$ cat config.mk
export PLATFORM = asap7
export DESIGN_NAME = my_bus_mem_slave
export DESIGN_NICKNAME = d
export VERILOG_FILES = /design/src/rtl/my_bus_pkg.sv /design/src/rtl/my_bus_rsp_pipe.sv /design/src/rtl/my_bus_mem_slave.sv
export SDC_FILE = /design/constraint.sdc
export NUM_CORES = 1
export LEC_CHECK = 0
export ABC_AREA = 1
export BUFFER_PORTS_ARGS = -buffer_cell BUFx2_ASAP7_75t_R
export CAP_MARGIN = 40
export CELL_PAD_IN_SITES_DETAIL_PLACEMENT = 1
export CELL_PAD_IN_SITES_GLOBAL_PLACEMENT = 1
export CORE_MARGIN = 1.2
export CORE_UTILIZATION = 47
export CORNER = TC
export CTS_CLUSTER_SIZE = 20
export DETAILED_ROUTE_END_ITERATION = 8
export PLACE_DENSITY = 0.82
export SLEW_MARGIN = 20
export SYNTH_ARGS = -nofsm -noshare
export SYNTH_HDL_FRONTEND = slang
export SYNTH_SLANG_ARGS = --single-unit
export TNS_END_PERCENT = 100
$ cat constraint.sdc
# times in ps, capacitances in fF
create_clock -name CLK -period 280 [get_ports CLK]
set_input_delay 42 -clock CLK [delete_from_list [all_inputs] [get_ports CLK]]
set_output_delay 42 -clock CLK [all_outputs]
set_load 10 [all_outputs]
$ cat src/rtl/my_bus_pkg.sv
// ============================================================================
//  Module      : my_bus_pkg
//  Description : Shared types, opcodes and address decode for the bus slave.
//  Revision    : 1.0 - initial release
// ============================================================================
`default_nettype none

package my_bus_pkg;

  localparam logic WRITE_OP = 1'b1;
  localparam logic READ_OP  = 1'b0;

  localparam int RSP_DATA_W = 32;

  typedef struct packed {
    logic                  vld;
    logic                  okay;
    logic [RSP_DATA_W-1:0] rdata;
  } rsp_t;

  typedef struct packed {
    logic        legal;
    logic [31:0] idx;
  } dec_t;

  // Offset wraps in addr_w bits; the access is legal only when it lands on an
  // aligned word inside the array.
  function automatic dec_t addr_decode(input logic [63:0] addr,
                                       input logic [63:0] base,
                                       input int          addr_w,
                                       input int          lsb,
                                       input int          depth);
    logic [63:0] mask;
    logic [63:0] off;
    dec_t        d;
    mask    = (addr_w >= 64) ? '1 : ((64'd1 << addr_w) - 64'd1);
    off     = (addr - base) & mask;
    d.idx   = off[31+lsb -: 32];
    d.legal = (addr >= base) &&
              ((off & ((64'd1 << lsb) - 64'd1)) == 64'd0) &&
              ((off >> lsb) < 64'(depth));
    return d;
  endfunction

endpackage

`default_nettype wire

$ cat src/rtl/my_bus_rsp_pipe.sv
// ============================================================================
//  Module      : my_bus_rsp_pipe
//  Description : RSP_LAT-stage shift register of {vld, okay, rdata}.
//  Revision    : 1.0 - initial release
// ============================================================================
`default_nettype none

module my_bus_rsp_pipe #(
  parameter int RSP_LAT = 1,
  parameter int DATA_W  = 32
) (
  input  logic              clk,
  input  logic              rst,
  input  logic              i_vld,
  input  logic              i_okay,
  input  logic [DATA_W-1:0] i_rdata,
  output logic              o_vld,
  output logic              o_okay,
  output logic [DATA_W-1:0] o_rdata
);

  logic [DATA_W+1:0] r_stage [RSP_LAT];

  always_ff @(posedge clk) begin
    if (rst) begin
      for (int s = 0; s < RSP_LAT; s++) r_stage[s] <= '0;
    end else begin
      r_stage[0] <= {i_vld, i_okay, i_rdata};
      for (int s = 1; s < RSP_LAT; s++) r_stage[s] <= r_stage[s-1];
    end
  end

  assign {o_vld, o_okay, o_rdata} = r_stage[RSP_LAT-1];

endmodule

`default_nettype wire

$ cat src/rtl/my_bus_mem_slave.sv
// ============================================================================
//  Module      : my_bus_mem_slave
//  Description : Memory-backed bus slave with byte strobes, error responses
//                and configurable response latency.
//  Revision    : 1.0 - initial release
// ============================================================================
`default_nettype none

module my_bus_mem_slave #(
  parameter int                ADDR_W    = 32,
  parameter int                DATA_W    = 32,
  parameter int                DEPTH     = 16,
  parameter logic [ADDR_W-1:0] BASE_ADDR = 'h1000,
  parameter int                RSP_LAT   = 1
) (
  input  logic                CLK,
  input  logic                RST,
  input  logic                SEL,
  input  logic                WRITE,
  input  logic [ADDR_W-1:0]   ADDR,
  input  logic [DATA_W-1:0]   WDATA,
  input  logic [DATA_W/8-1:0] STRB,
  output logic                RSP_VLD,
  output logic [DATA_W-1:0]   RDATA,
  output logic                OKAY
);

  import my_bus_pkg::*;

  localparam int c_NB    = DATA_W / 8;
  localparam int c_LSB   = $clog2(c_NB);
  localparam int c_IDX_W = $clog2(DEPTH);

  logic [DATA_W-1:0]  r_mem [DEPTH];
  dec_t               w_dec;
  logic               w_legal;
  logic [c_IDX_W-1:0] w_idx;
  logic               w_ok;
  logic [DATA_W-1:0]  w_rdata;

  always_comb begin
    w_dec   = addr_decode(64'(ADDR), 64'(BASE_ADDR), ADDR_W, c_LSB, DEPTH);
    w_idx   = w_dec.idx[c_IDX_W-1:0];
    w_legal = w_dec.legal && ((w_dec.idx >> c_IDX_W) == 32'd0);
    w_ok    = SEL && w_legal;
    // Read data is sampled before this edge's write lands: snapshot semantics.
    w_rdata = (w_ok && (WRITE == READ_OP)) ? r_mem[w_idx] : '0;
  end

  always_ff @(posedge CLK) begin
    if (RST) begin
      for (int w = 0; w < DEPTH; w++) r_mem[w] <= '0;
    end else if (w_ok && (WRITE == WRITE_OP)) begin
      for (int b = 0; b < c_NB; b++) begin
        if (STRB[b]) r_mem[w_idx][8*b +: 8] <= WDATA[8*b +: 8];
      end
    end
  end

  my_bus_rsp_pipe #(
    .RSP_LAT (RSP_LAT),
    .DATA_W  (DATA_W)
  ) u_rsp_pipe (
    .clk     (CLK),
    .rst     (RST),
    .i_vld   (SEL),
    .i_okay  (w_ok),
    .i_rdata (w_rdata),
    .o_vld   (RSP_VLD),
    .o_okay  (OKAY),
    .o_rdata (RDATA)
  );

endmodule

`default_nettype wire

# Yosys cells after proc, flatten, opt, wreduce, memory -nomap -nowiden
# Memory sizes are Yosys's and may differ from the RTL's.
# Index checks and enable logic that the tools add are counted.
[totals]
ff_bits = 0
ram_bits = 546
inputBits = 72
output_inout_bits = 34
elab_cells = 41
mem_count = 2
[memory_table]
columns = ["memory", "depth", "width", "read_ports", "rd_clocked_by_memory_dff", "wr", "line", "source"]
rows = [
  ["r_mem", 16, 32, 1, 0, 16, "my_bus_mem_slave.sv:34", "logic [DATA_W-1:0] r_mem [DEPTH];"],
  ["u_rsp_pipe.r_stage", 1, 34, 1, 0, 1, "my_bus_rsp_pipe.sv:22", "logic [DATA_W+1:0] r_stage [RSP_LAT];"],
]
[op_classes]
addsub = 1
order_cmp = 2
mux = 25
n_bitwise = 1
n_reduce_logical = 10
[op_table]
columns = ["op", "n"]
rows = [
  ["64-bit logical NOT", 1],
  ["32-bit two-way mux", 2],
  ["34-bit two-way mux", 1],
  ["34-bit OR reduction", 1],
  ["32-bit by 13-bit >= comparator with 1-bit output, second input constant", 1],
  ["32-bit logical NOT", 1],
  ["32-bit OR reduction", 1],
  ["32-bit by 13-bit subtractor with 32-bit output, second input constant", 1],
  ["30-bit by 5-bit < comparator with 1-bit output, second input constant", 1],
  ["1-bit two-way mux", 20],
  ["4-bit two-way mux", 2],
  ["1-bit logical AND", 6],
  ["1-bit NOT", 1],
]

# Depth between registers and ports, before layout
# Gate-level depths: netlist of run 1.
[depth]
word_depth = 12
ltp_mapped = 12
mapped_depth_nobuf = 10

# Cells and area by module
# Synthesis of run 1 repeated with hierarchy kept, for this count alone.
[hier_totals]
cells_unflattened = 2877
area_unflattened_um2 = 426.582
[modules_own_cells]
columns = ["module", "n_inst", "cells_each", "area_each_um2", "seq_area_each_um2"]
rows = [
  ["my_bus_mem_slave", 1, 2737, 407.919, 149.299],
  ["my_bus_rsp_pipe", 1, 140, 18.662, 9.914],
]

# Worst setup path after synthesis of run 1
# Ideal clock, no wire load.
[synth_path]
kind = "input to register"
start = "input ADDR[18]"
end = "memory r_mem[10][16]"
setup_time_ps = 21.5
arrival_ps = 268.8
t_required_ps = 258.5
slack_ps = -10.3
path_stages = 9
n_path_buf = 1
path_cell_list = "NOR2x1 -> NAND3x1 -> NOR2x1 -> XOR2x2 -> NOR2x2 -> NAND3x2 -> BUFx12f -> OAI21x1 -> OAI21x1"
[synth_rtl]
columns = ["item", "line", "source"]
rows = [
  ["start, declared", "my_bus_mem_slave.sv:20", "input logic [ADDR_W-1:0] ADDR,"],
  ["end, declared", "my_bus_mem_slave.sv:34", ""],
]

==> results.cfg, run 1 <==
[sta]
hold_viol_final = 0
max_slew_margin_pct = 32.2
finalMaxSlewViolations = 0
fmax_mhz = 3670
setup_violations = 0
fin_crit_sh_pct = 97.2
skew_ps = 12.4
rsz0062_at_grt = no
fin_setup_tns_ps = 0
finalCriticalPeriod_ps = 272
worst_slack_ps = 7.83
worst_slew_pin_slew_ps = 217

[clock_network]
cts_setup_buffers = 0
clockBufferDepth = 3
numClockSinks = 546
clk_latency_ps = 106
cts_tree = done
cts-root-buf = BUFx8
path_clk_slew_ps = 19
cts_max_level = 1
cts_buffers = 31

[pwr]
ir_drop_mv = 5.89
total_power_mw = 4.24
pwr_density_cell_mw_per_mm2 = 9580
cellLeakagePower_nw = 402

[routing]
vias = 26100
drt-vias-per-instance = 8.82
first_iter_violations = 475
ant_nets = 0
drt-total-wl_um = 10100
firstDrtPassIters = 6
wire_per_inst_um = 3.41
drc = 0

[flow_run]
maxCapViolations = 0

[yosys]
synthCells = 2553
synth_top_area_cell = DFFHQNx1
synth_nets = 2625
synth_most_common_cell = OAI21x1
syn_avg_cell_area_um2 = 0.160
yosysSeqAreaShare_pct = 38.9
yosysUniqueCellTypes = 30
synth-main-ff-cell = DFFHQNx1
synth.cell_area_um2 = 409
yosysWarningCount = 1
ys_ff_latch = 546
postSynth.asyncResetShare_pct = 0
synth_area_leaders = DFFHQNx1 (39%), NAND3x1 (20%), OAI21x1 (17%), OA22x2 (3.4%), OAI22x1 (3.4%)
synth_top_area_share_pct = 38.9
synth_commonest_cells = OAI21x1 (608), DFFHQNx1 (546), NAND3x1 (514)

[floorplanning]
die_area_mm2 = 0.00102
dieWidth_um = 31.9
rows = 108
die_y_um = 31.9
core-area_um2 = 858
start_util_pct = 47.6
io_pins = 106

[placement]
placed_cells = 2916
hpwl_um = 7200
finalWeightedCongestion = 0.569
postPlaceCellArea_um2 = 432
pre_cts_ws_ps = -59.7
port_buffers = 105

[final_layout]
multi_input_area_um2 = 217
nets = 2754
nFillCells = 4907
final_cells = 2961
regArea_um2 = 159
drive_gt1_share_pct = 22.5
area_delta_synth_final_pct = 8.26
fin_area_um2 = 443
n_antenna_cell = 0

[critical_path]
crit_chain = BUFx2 -> BUFx2 -> BUFx2 -> NAND2x1 -> NOR2x2 -> NAND3x1 -> NOR2x2 -> NAND3x2 -> NOR2x2 -> BUFx3 -> BUFx6f -> NAND3x1 -> OAI21x1
slowest_stage = BUFx3
criticalPathCategory = in2reg
cp-start-kind = input port
arrival_ps = 362
max_stage_delay_ps = 34
required_ps = 369
path_max_fanout = 13
endpoint_kind = register

[grt]
grt_pass1_vias = 24500
grt_max_degree = 56
track_usage_pct = 11.8
grt_pass1_wl_um = 15000
grt_overflow = 0

[status]
status = finished clean

[hold_path]
hp-class = in2reg
==> placed cells by master, fill, tap and decap left out <==
cell type and count:
NOR3x1 1, NOR2x2 15, INVx1 190, XOR2x1 1, OA221x2 32, DFFHQNx1 546, AOI221x1 64, OAI21x1 608
OAI22x1 96, OA22x2 96, BUFx8 3, INVx3 3, NOR2x1 23, NAND3x2 6, INVx2 3, OA21x2 32
XOR2x2 1, BUFx6f 151, BUFx10 1, NAND3x1 514, BUFx24 2, NAND2x1 9, NAND2x2 3, AND3x1 1
XNOR2x2 1, INVx4 2, OR3x1 1, BUFx2 115, BUFx4f 4, AO21x1 32, AND2x2 13, BUFx16f 28
BUFx3 93
==> cell families after synthesis <==
| kind of cell | synth area share, % |
|---|---|
| AO/OA/AOI/OAI | 30.7 |
| XOR/XNOR | 0.121 |
| buffers and inverters | 7.98 |
| flip-flops | 38.9 |
| AND/OR/NAND/NOR | 22.3 |
==> registers in the layout (all words and copies together) (netlist names) <==
name and cells:
r_mem 512, u_rsp_pipe.r_stage 34
==> repair_timing <==
| item | CTS | global route |
|---|---|---|
| hold buffers | 4 | 0 |
| hold endpoints to repair | 1 | 0 |
| gates resized for setup | 0 | 0 |
==> per-stage QoR <==
| stage | hold slack, ps | util, % |
|---|---|---|
| CTS | 4.41 | 51.6 |
| floorplan | 49.6 | - |
| finish | 8.97 | 51.6 |
| global route | 7.01 | 51.6 |
| detailed placement | 51.3 | 50.3 |
| global placement | 50.5 | 50.3 |
==> area by class of cell <==
type	count	share of cell area (%)
Multi-Input combinational cell	1549	49.0
Clock buffer	41	2.35
Timing Repair Buffer	356	8.85
Sequential cell	546	36.0
Tap cell	271	1.79
Inverter	198	2.01
==> per-layer routing <==
layer  routed length [um]  GRT usage, %
M7                      0             0
M4                    866          1.76
M6                      2             0
M5                    204          1.53
M3                   5150          25.4
M2                   3860          28.3
==> path summary, 6_finish.rpt <==
kind | cells past startpoint | from | end | slack, ps
max reg2reg | 4 | r_mem[9][26]$_SDFFCE_PN0P_ | u_rsp_pipe.r_stage[0][26]$_SDFF_PP0_ | 93
max | 13 | SEL | r_mem[10][21]$_SDFFCE_PN0P_ | 8
min reg2reg | 1 | r_mem[1][5]$_SDFFCE_PN0P_ | r_mem[1][5]$_SDFFCE_PN0P_ | 51
min | 3 | WDATA[23] | r_mem[4][23]$_SDFFCE_PN0P_ | 9
==> power by group <==
part           internal, mW  switching (mW)
Sequential             2.31       0.0000644
Combinational        0.0901           0.283
Clock                 0.770           0.786
Total                  3.17            1.07
==> critical path: cells and delay by family <==
family                 cells  cell delay [ps]
AOI/OAI and AO/OA          1               16
buffers and inverters      5              114
and+or+nand+nor            7              176
Power figures use the tool's default switching activity.
==> run 2: changes to the inputs <==
--- a/config.mk
+++ b/config.mk
@@ -15,9 +15,12 @@
 export CORNER = TC
 export CTS_CLUSTER_SIZE = 20
 export DETAILED_ROUTE_END_ITERATION = 8
-export PLACE_DENSITY = 0.82
+export MAX_ROUTING_LAYER = M5
+export PLACE_DENSITY = 0.83
 export SLEW_MARGIN = 20
 export SYNTH_ARGS = -nofsm -noshare
 export SYNTH_HDL_FRONTEND = slang
+export SYNTH_HIERARCHICAL = 1
+export SYNTH_MINIMUM_KEEP_SIZE = 0
 export SYNTH_SLANG_ARGS = --single-unit
 export TNS_END_PERCENT = 100
==> results.cfg, run 2 <==
[yosys]
synth_top_area_share_pct = 37.3
synth.cell_area_um2 = 427
synth_top_area_cell = DFFHQNx1
synth_most_common_cell = OAI21x1
yosysUniqueCellTypes = 33
postSynth.asyncResetShare_pct = 0
yosysSeqAreaShare_pct = 37.3
ys_ff_latch = 546
synth_nets = 2949
synth_commonest_cells = OAI21x1 (581), DFFHQNx1 (546), NAND3x1 (516)
synth-main-ff-cell = DFFHQNx1
syn_avg_cell_area_um2 = 0.148
yosysWarningCount = 33
synth_area_leaders = DFFHQNx1 (37%), NAND3x1 (19%), OAI21x1 (16%), OAI22x1 (4.4%), INVx1 (3.7%)
synthCells = 2877

[sta]
worst_slew_pin_slew_ps = 203
fin_setup_tns_ps = -581
setup_violations = 188
max_slew_margin_pct = 36.5
finalCriticalPeriod_ps = 289
rsz0062_at_grt = yes
skew_ps = 8.60
hold_viol_final = 0
holdWs_ps = 17.6
fin_crit_sh_pct = 103
worst_slack_ps = -8.96
finalMaxSlewViolations = 0
fmax_mhz = 3460

[critical_path]
path_max_fanout = 8
required_ps = 361
cpMostUsedCell = NAND2x1
arrival_ps = 370
crit_chain = BUFx2 -> NOR2x2 -> NAND2x1 -> NAND2x1 -> NAND2x1 -> NOR2x1 -> NAND2x1 -> NOR2x1 -> NAND3x2 -> BUFx6f -> NOR2x2 -> BUFx6f -> BUFx3 -> NAND3x1 -> OAI21x1
criticalPathCategory = in2reg
crit_buf_inv = 4
endpoint_kind = register
cp-start-kind = input port
max_stage_delay_ps = 32
slowest_stage = BUFx3
worst_path_dominant_cell_family = simple AND/OR/NAND/NOR gates

[grt]
grt_pass1_wl_um = 16200
grt_max_degree = 49
track_usage_pct = 15.8
grt_pass1_vias = 26300
grt_overflow = 0

[final_layout]
final_common_cell = OAI21x1
max_flop_register = r_mem
nFillCells = 5239
fin_area_um2 = 496
final_cells = 3361
largest_register_ff_count = 512
area_delta_synth_final_pct = 16.2
largest_registers = r_mem: 512 flops, u_rsp_pipe/r_stage: 34 flops
drive_gt1_share_pct = 26.9
layout_common_cells = OAI21x1 (581), DFFHQNx1 (546), INVx1 (356)
utilization_pct = 55.0
n_antenna_cell = 0
nets = 3141

[placement]
placed_cells = 3273
finalWeightedCongestion = 0.654
postPlaceCellArea_um2 = 471
pre_cts_ws_ps = -104
hpwl_um = 7820
port_buffers = 105

[clock_network]
numClockSinks = 546
clockBufferDepth = 3
cts_buffers = 34
cts-root-buf = BUFx8
clk_latency_ps = 96
cts_max_level = 2
cts_tree = done
path_clk_slew_ps = 16

[floorplanning]
die_area_mm2 = 0.00106
core-area_um2 = 901
io_pins = 106
dieWidth_um = 32.5
start_util_pct = 47.3
rows = 111
die_y_um = 32.5

[routing]
firstDrtPassIters = 6
wire_per_inst_um = 3.27
drt-vias-per-instance = 8.27
first_iter_violations = 530
highest_layer = M5
drt-total-wl_um = 11000
ant_nets = 0
wl_m3_um = 5840
wl_m2_um = 3980
m4_length_um = 963
vias = 27800
drc = 0

[flow_run]
maxCapViolations = 0

[pwr]
pwr_density_cell_mw_per_mm2 = 8990
ir_drop_mv = 4.11
total_power_mw = 4.46
cellLeakagePower_nw = 473

[status]
status = finished with violations
violations = setup timing

[hold_path]
hp-class = in2reg
==> run 2: cells by family (layout without fill, tap and decap cells) <==
group           count (synthesis)  after routing  share of synthesized area, %
compound gates                970            970                          27.6
simple gates                  722            722                          25.0
buf+inv                       637            843                          9.92
flops                         546            546                          37.3
xor+xnor                        2              2                        0.0786
==> run 2: final timing paths <==
| path | endpoint | cells past startpoint | slack, ps | start |
|---|---|---|---|---|
| max | r_mem[1][26]$_SDFFCE_PN0P_ | 15 | -9 | ADDR[24] |
| min | u_rsp_pipe/r_stage[0][33]$_SDFF_PP0_ | 6 | 18 | SEL |
| max reg2reg | u_rsp_pipe/r_stage[0][12]$_SDFF_PP0_ | 8 | 19 | r_mem[2][12]$_SDFFCE_PN0P_ |
| min reg2reg | r_mem[15][13]$_SDFFCE_PN0P_ | 1 | 51 | r_mem[15][13]$_SDFFCE_PN0P_ |
==> run 2: what timing repair did <==
action | in CTS | in global routing
resized for setup | 19 | 95
setup buffers | 8 | 21
endpoints found under the hold margin | 6 | 0
hold buffers | 3 | 0
gates cloned | 0 | 6
setup endpoints to repair | 333 | 505
pin swaps | 14 | 19
==> run 2: final cells by class <==
| cell class | instances | area (um^2) | share of cell area, % |
|---|---|---|---|
| multi-input combinational | 1694 | 247 | 49.8 |
| clock buffer | 48 | 11.8 | 2.38 |
| clock inverter | 2 | 0.525 | 0.106 |
| tap | 278 | 8.11 | 1.63 |
| sequential | 546 | 159 | 32.1 |
| timing repair buffer | 432 | 53.1 | 10.7 |
| inverter | 361 | 15.9 | 3.21 |
==> run 2: metal layers <==
layer	up-vias	global-route usage [%]
M1	10100	-
M2	16100	27.9
M3	1436	26.9
M4	136	1.94
M5	0	1.49
M6	0	-
M7	-	-
==> run 2: where the power goes <==
part / switching (mW) / internal [mW] / total [mW]
sequential: 0.0000606 / 2.31 / 2.31
clock: 0.834 / 0.876 / 1.71
combinational: 0.328 / 0.104 / 0.432
==> run 2: tightest hold or removal path, delay by kind of cell <==
kind | cells | cell delay, ps
buffers and inverters | 5 | 74
AND/OR/NAND/NOR | 1 | 8
==> run 3: changes to the inputs <==
--- a/config.mk
+++ b/config.mk
@@ -15,7 +15,6 @@
 export CORNER = TC
 export CTS_CLUSTER_SIZE = 20
 export DETAILED_ROUTE_END_ITERATION = 8
-export MAX_ROUTING_LAYER = M5
 export PLACE_DENSITY = 0.83
 export SLEW_MARGIN = 20
 export SYNTH_ARGS = -nofsm -noshare
==> results.cfg, run 3 (same netlist as run 2, synthesis figures left out) <==
[status]
status = finished with violations
violations = setup timing

[pwr]
swShare_pct = 26.1
p_int_mw = 3.34
p_comb_share_pct = 9.9
pwr_density_cell_mw_per_mm2 = 8790
ir_drop_mv = 6.44
clkPwrFrac_pct = 39.0
switchingPower_mw = 1.18
seq_power_share_pct = 51.1
cellLeakagePower_nw = 503

[routing]
wl_m2_um = 3970
drt-total-wl_um = 11500
vias = 28500
wl_m3_um = 6180
drt-vias-per-instance = 8.41
ant_nets = 0
m4_length_um = 1060
wire_per_inst_um = 3.39
first_iter_violations = 536
highest_layer = M7
drc = 0
firstDrtPassIters = 4

[final_layout]
largest_registers = r_mem: 512 flops, u_rsp_pipe/r_stage: 34 flops
final_common_cell = OAI21x1
drive_gt1_share_pct = 30.2
layout_common_cells = OAI21x1 (581), DFFHQNx1 (546), INVx1 (357)
final_cells = 3384
n_antenna_cell = 0
largest_register_ff_count = 512
nFillCells = 5152
regArea_um2 = 159
max_flop_register = r_mem
area_delta_synth_final_pct = 20.6
multi_input_area_um2 = 259
nets = 3159

[placement]
hpwl_um = 7820
port_buffers = 105
finalWeightedCongestion = 0.584
pre_cts_ws_ps = -110
placed_cells = 3282

[clock_network]
clockBufferDepth = 3
path_clk_slew_ps = 15
cts_buffers = 34
cts_max_level = 2
clk_latency_ps = 96
numClockSinks = 546
cts-root-buf = BUFx8
cts_tree = done

[sta]
skew_ps = 10.2
rsz0062_at_grt = yes
worst_slew_pin_slew_ps = 233
fmax_mhz = 3320
finalMaxSlewViolations = 0
worst_slack_ps = -21.1
setup_violations = 418
max_slew_margin_pct = 27.1
hold_viol_final = 0
fin_setup_tns_ps = -2793
fin_crit_sh_pct = 108
finalCriticalPeriod_ps = 301

[flow_run]
maxCapViolations = 0

[floorplanning]
die_y_um = 32.5
start_util_pct = 47.3
core-area_um2 = 901
dieWidth_um = 32.5
rows = 111
io_pins = 106
die_area_mm2 = 0.00106

[critical_path]
arrival_ps = 381
criticalPathCategory = in2reg
endpoint_kind = register
cp-start-kind = input port
path_max_fanout = 7
required_ps = 360

[grt]
grt_overflow = 0
grt_pass1_wl_um = 16100
grt_max_degree = 48
track_usage_pct = 12.0
grt_pass1_vias = 26600

[hold_path]
hp-class = in2reg
-- run 3: cell count changes in the layout (fill, tap and decap cells not counted), moves of 3 or more --
cell | previous run | this run
BUFx3 | 134 | 130
BUFx6f | 152 | 142
BUFx12f | 35 | 63
NAND3x2 | 170 | 257
NAND3x1 | 351 | 264
INVx3 | 1 | 4
BUFx16f | 30 | 35
-- run 3: per-layer routing --
metal	track usage, %	up-vias
M7	0.0574	-
M6	0.00579	2
M5	1.72	2
M4	2.09	169
M3	26.7	1511
M2	27.3	16700
M1	-	10100
-- run 3: per-stage QoR --
stage	instance area (um^2)	power [mW]	hold WS [ps]	utilization (%)
after floorplan	448	2.69	44.3	-
after global placement	471	2.80	51.3	52.3
after detailed placement	471	2.80	51.7	52.3
after CTS	486	4.49	12.4	54.0
after global routing	515	4.59	13.5	57.1
final	515	4.52	18.2	57.1
-- run 3: final timing paths --
kind         cells after the start                         from  slack [ps]                              endpoint
max                             16                     ADDR[12]         -21            r_mem[3][30]$_SDFFCE_PN0P_
min                              6                          SEL          18  u_rsp_pipe/r_stage[0][33]$_SDFF_PP0_
max reg2reg                      8   r_mem[2][12]$_SDFFCE_PN0P_          23  u_rsp_pipe/r_stage[0][12]$_SDFF_PP0_
min reg2reg                      1  r_mem[10][17]$_SDFFCE_PN0P_          51           r_mem[10][17]$_SDFFCE_PN0P_
-- run 3: layout make-up --
cell class	instances	area share (%)
sequential	546	30.9
tap	278	1.58
clock inverter	3	0.0425
multi-input combinational	1694	50.2
timing repair buffer	450	11.7
inverter	361	3.09
clock buffer	52	2.44
-- run 3: timing repair --
item,in CTS,in global routing
setup buffers,4,29
pin swaps,19,28
resized for setup,38,230
cloned,0,12
hold buffers,2,0
endpoints found under the hold margin,1,0
endpoints found under the setup margin,405,494
-- run 3: worst max-delay path: stages --
cell	delay [ps]
BUFx12f	14
NOR2x2	14
NAND2x2	17
NOR2x2	26
NAND2x2	15
XOR2x1	30
INVx1	15
NOR2x1	19
NAND3x2	24
BUFx3	26
NOR2x2	19
BUFx6f	25
BUFx16f	24
BUFx12f	22
NAND3x1	18
OAI21x1	19
-- run 3: power groups by stage --
stage	combinational [mW]	clock (mW)	sequential [mW]
after detailed placement	0.408	0	2.39
after global placement	0.404	0	2.39
after global routing	0.454	1.83	2.31
after CTS	0.413	1.76	2.32
final	0.446	1.77	2.31
after floorplan	0.293	0	2.39
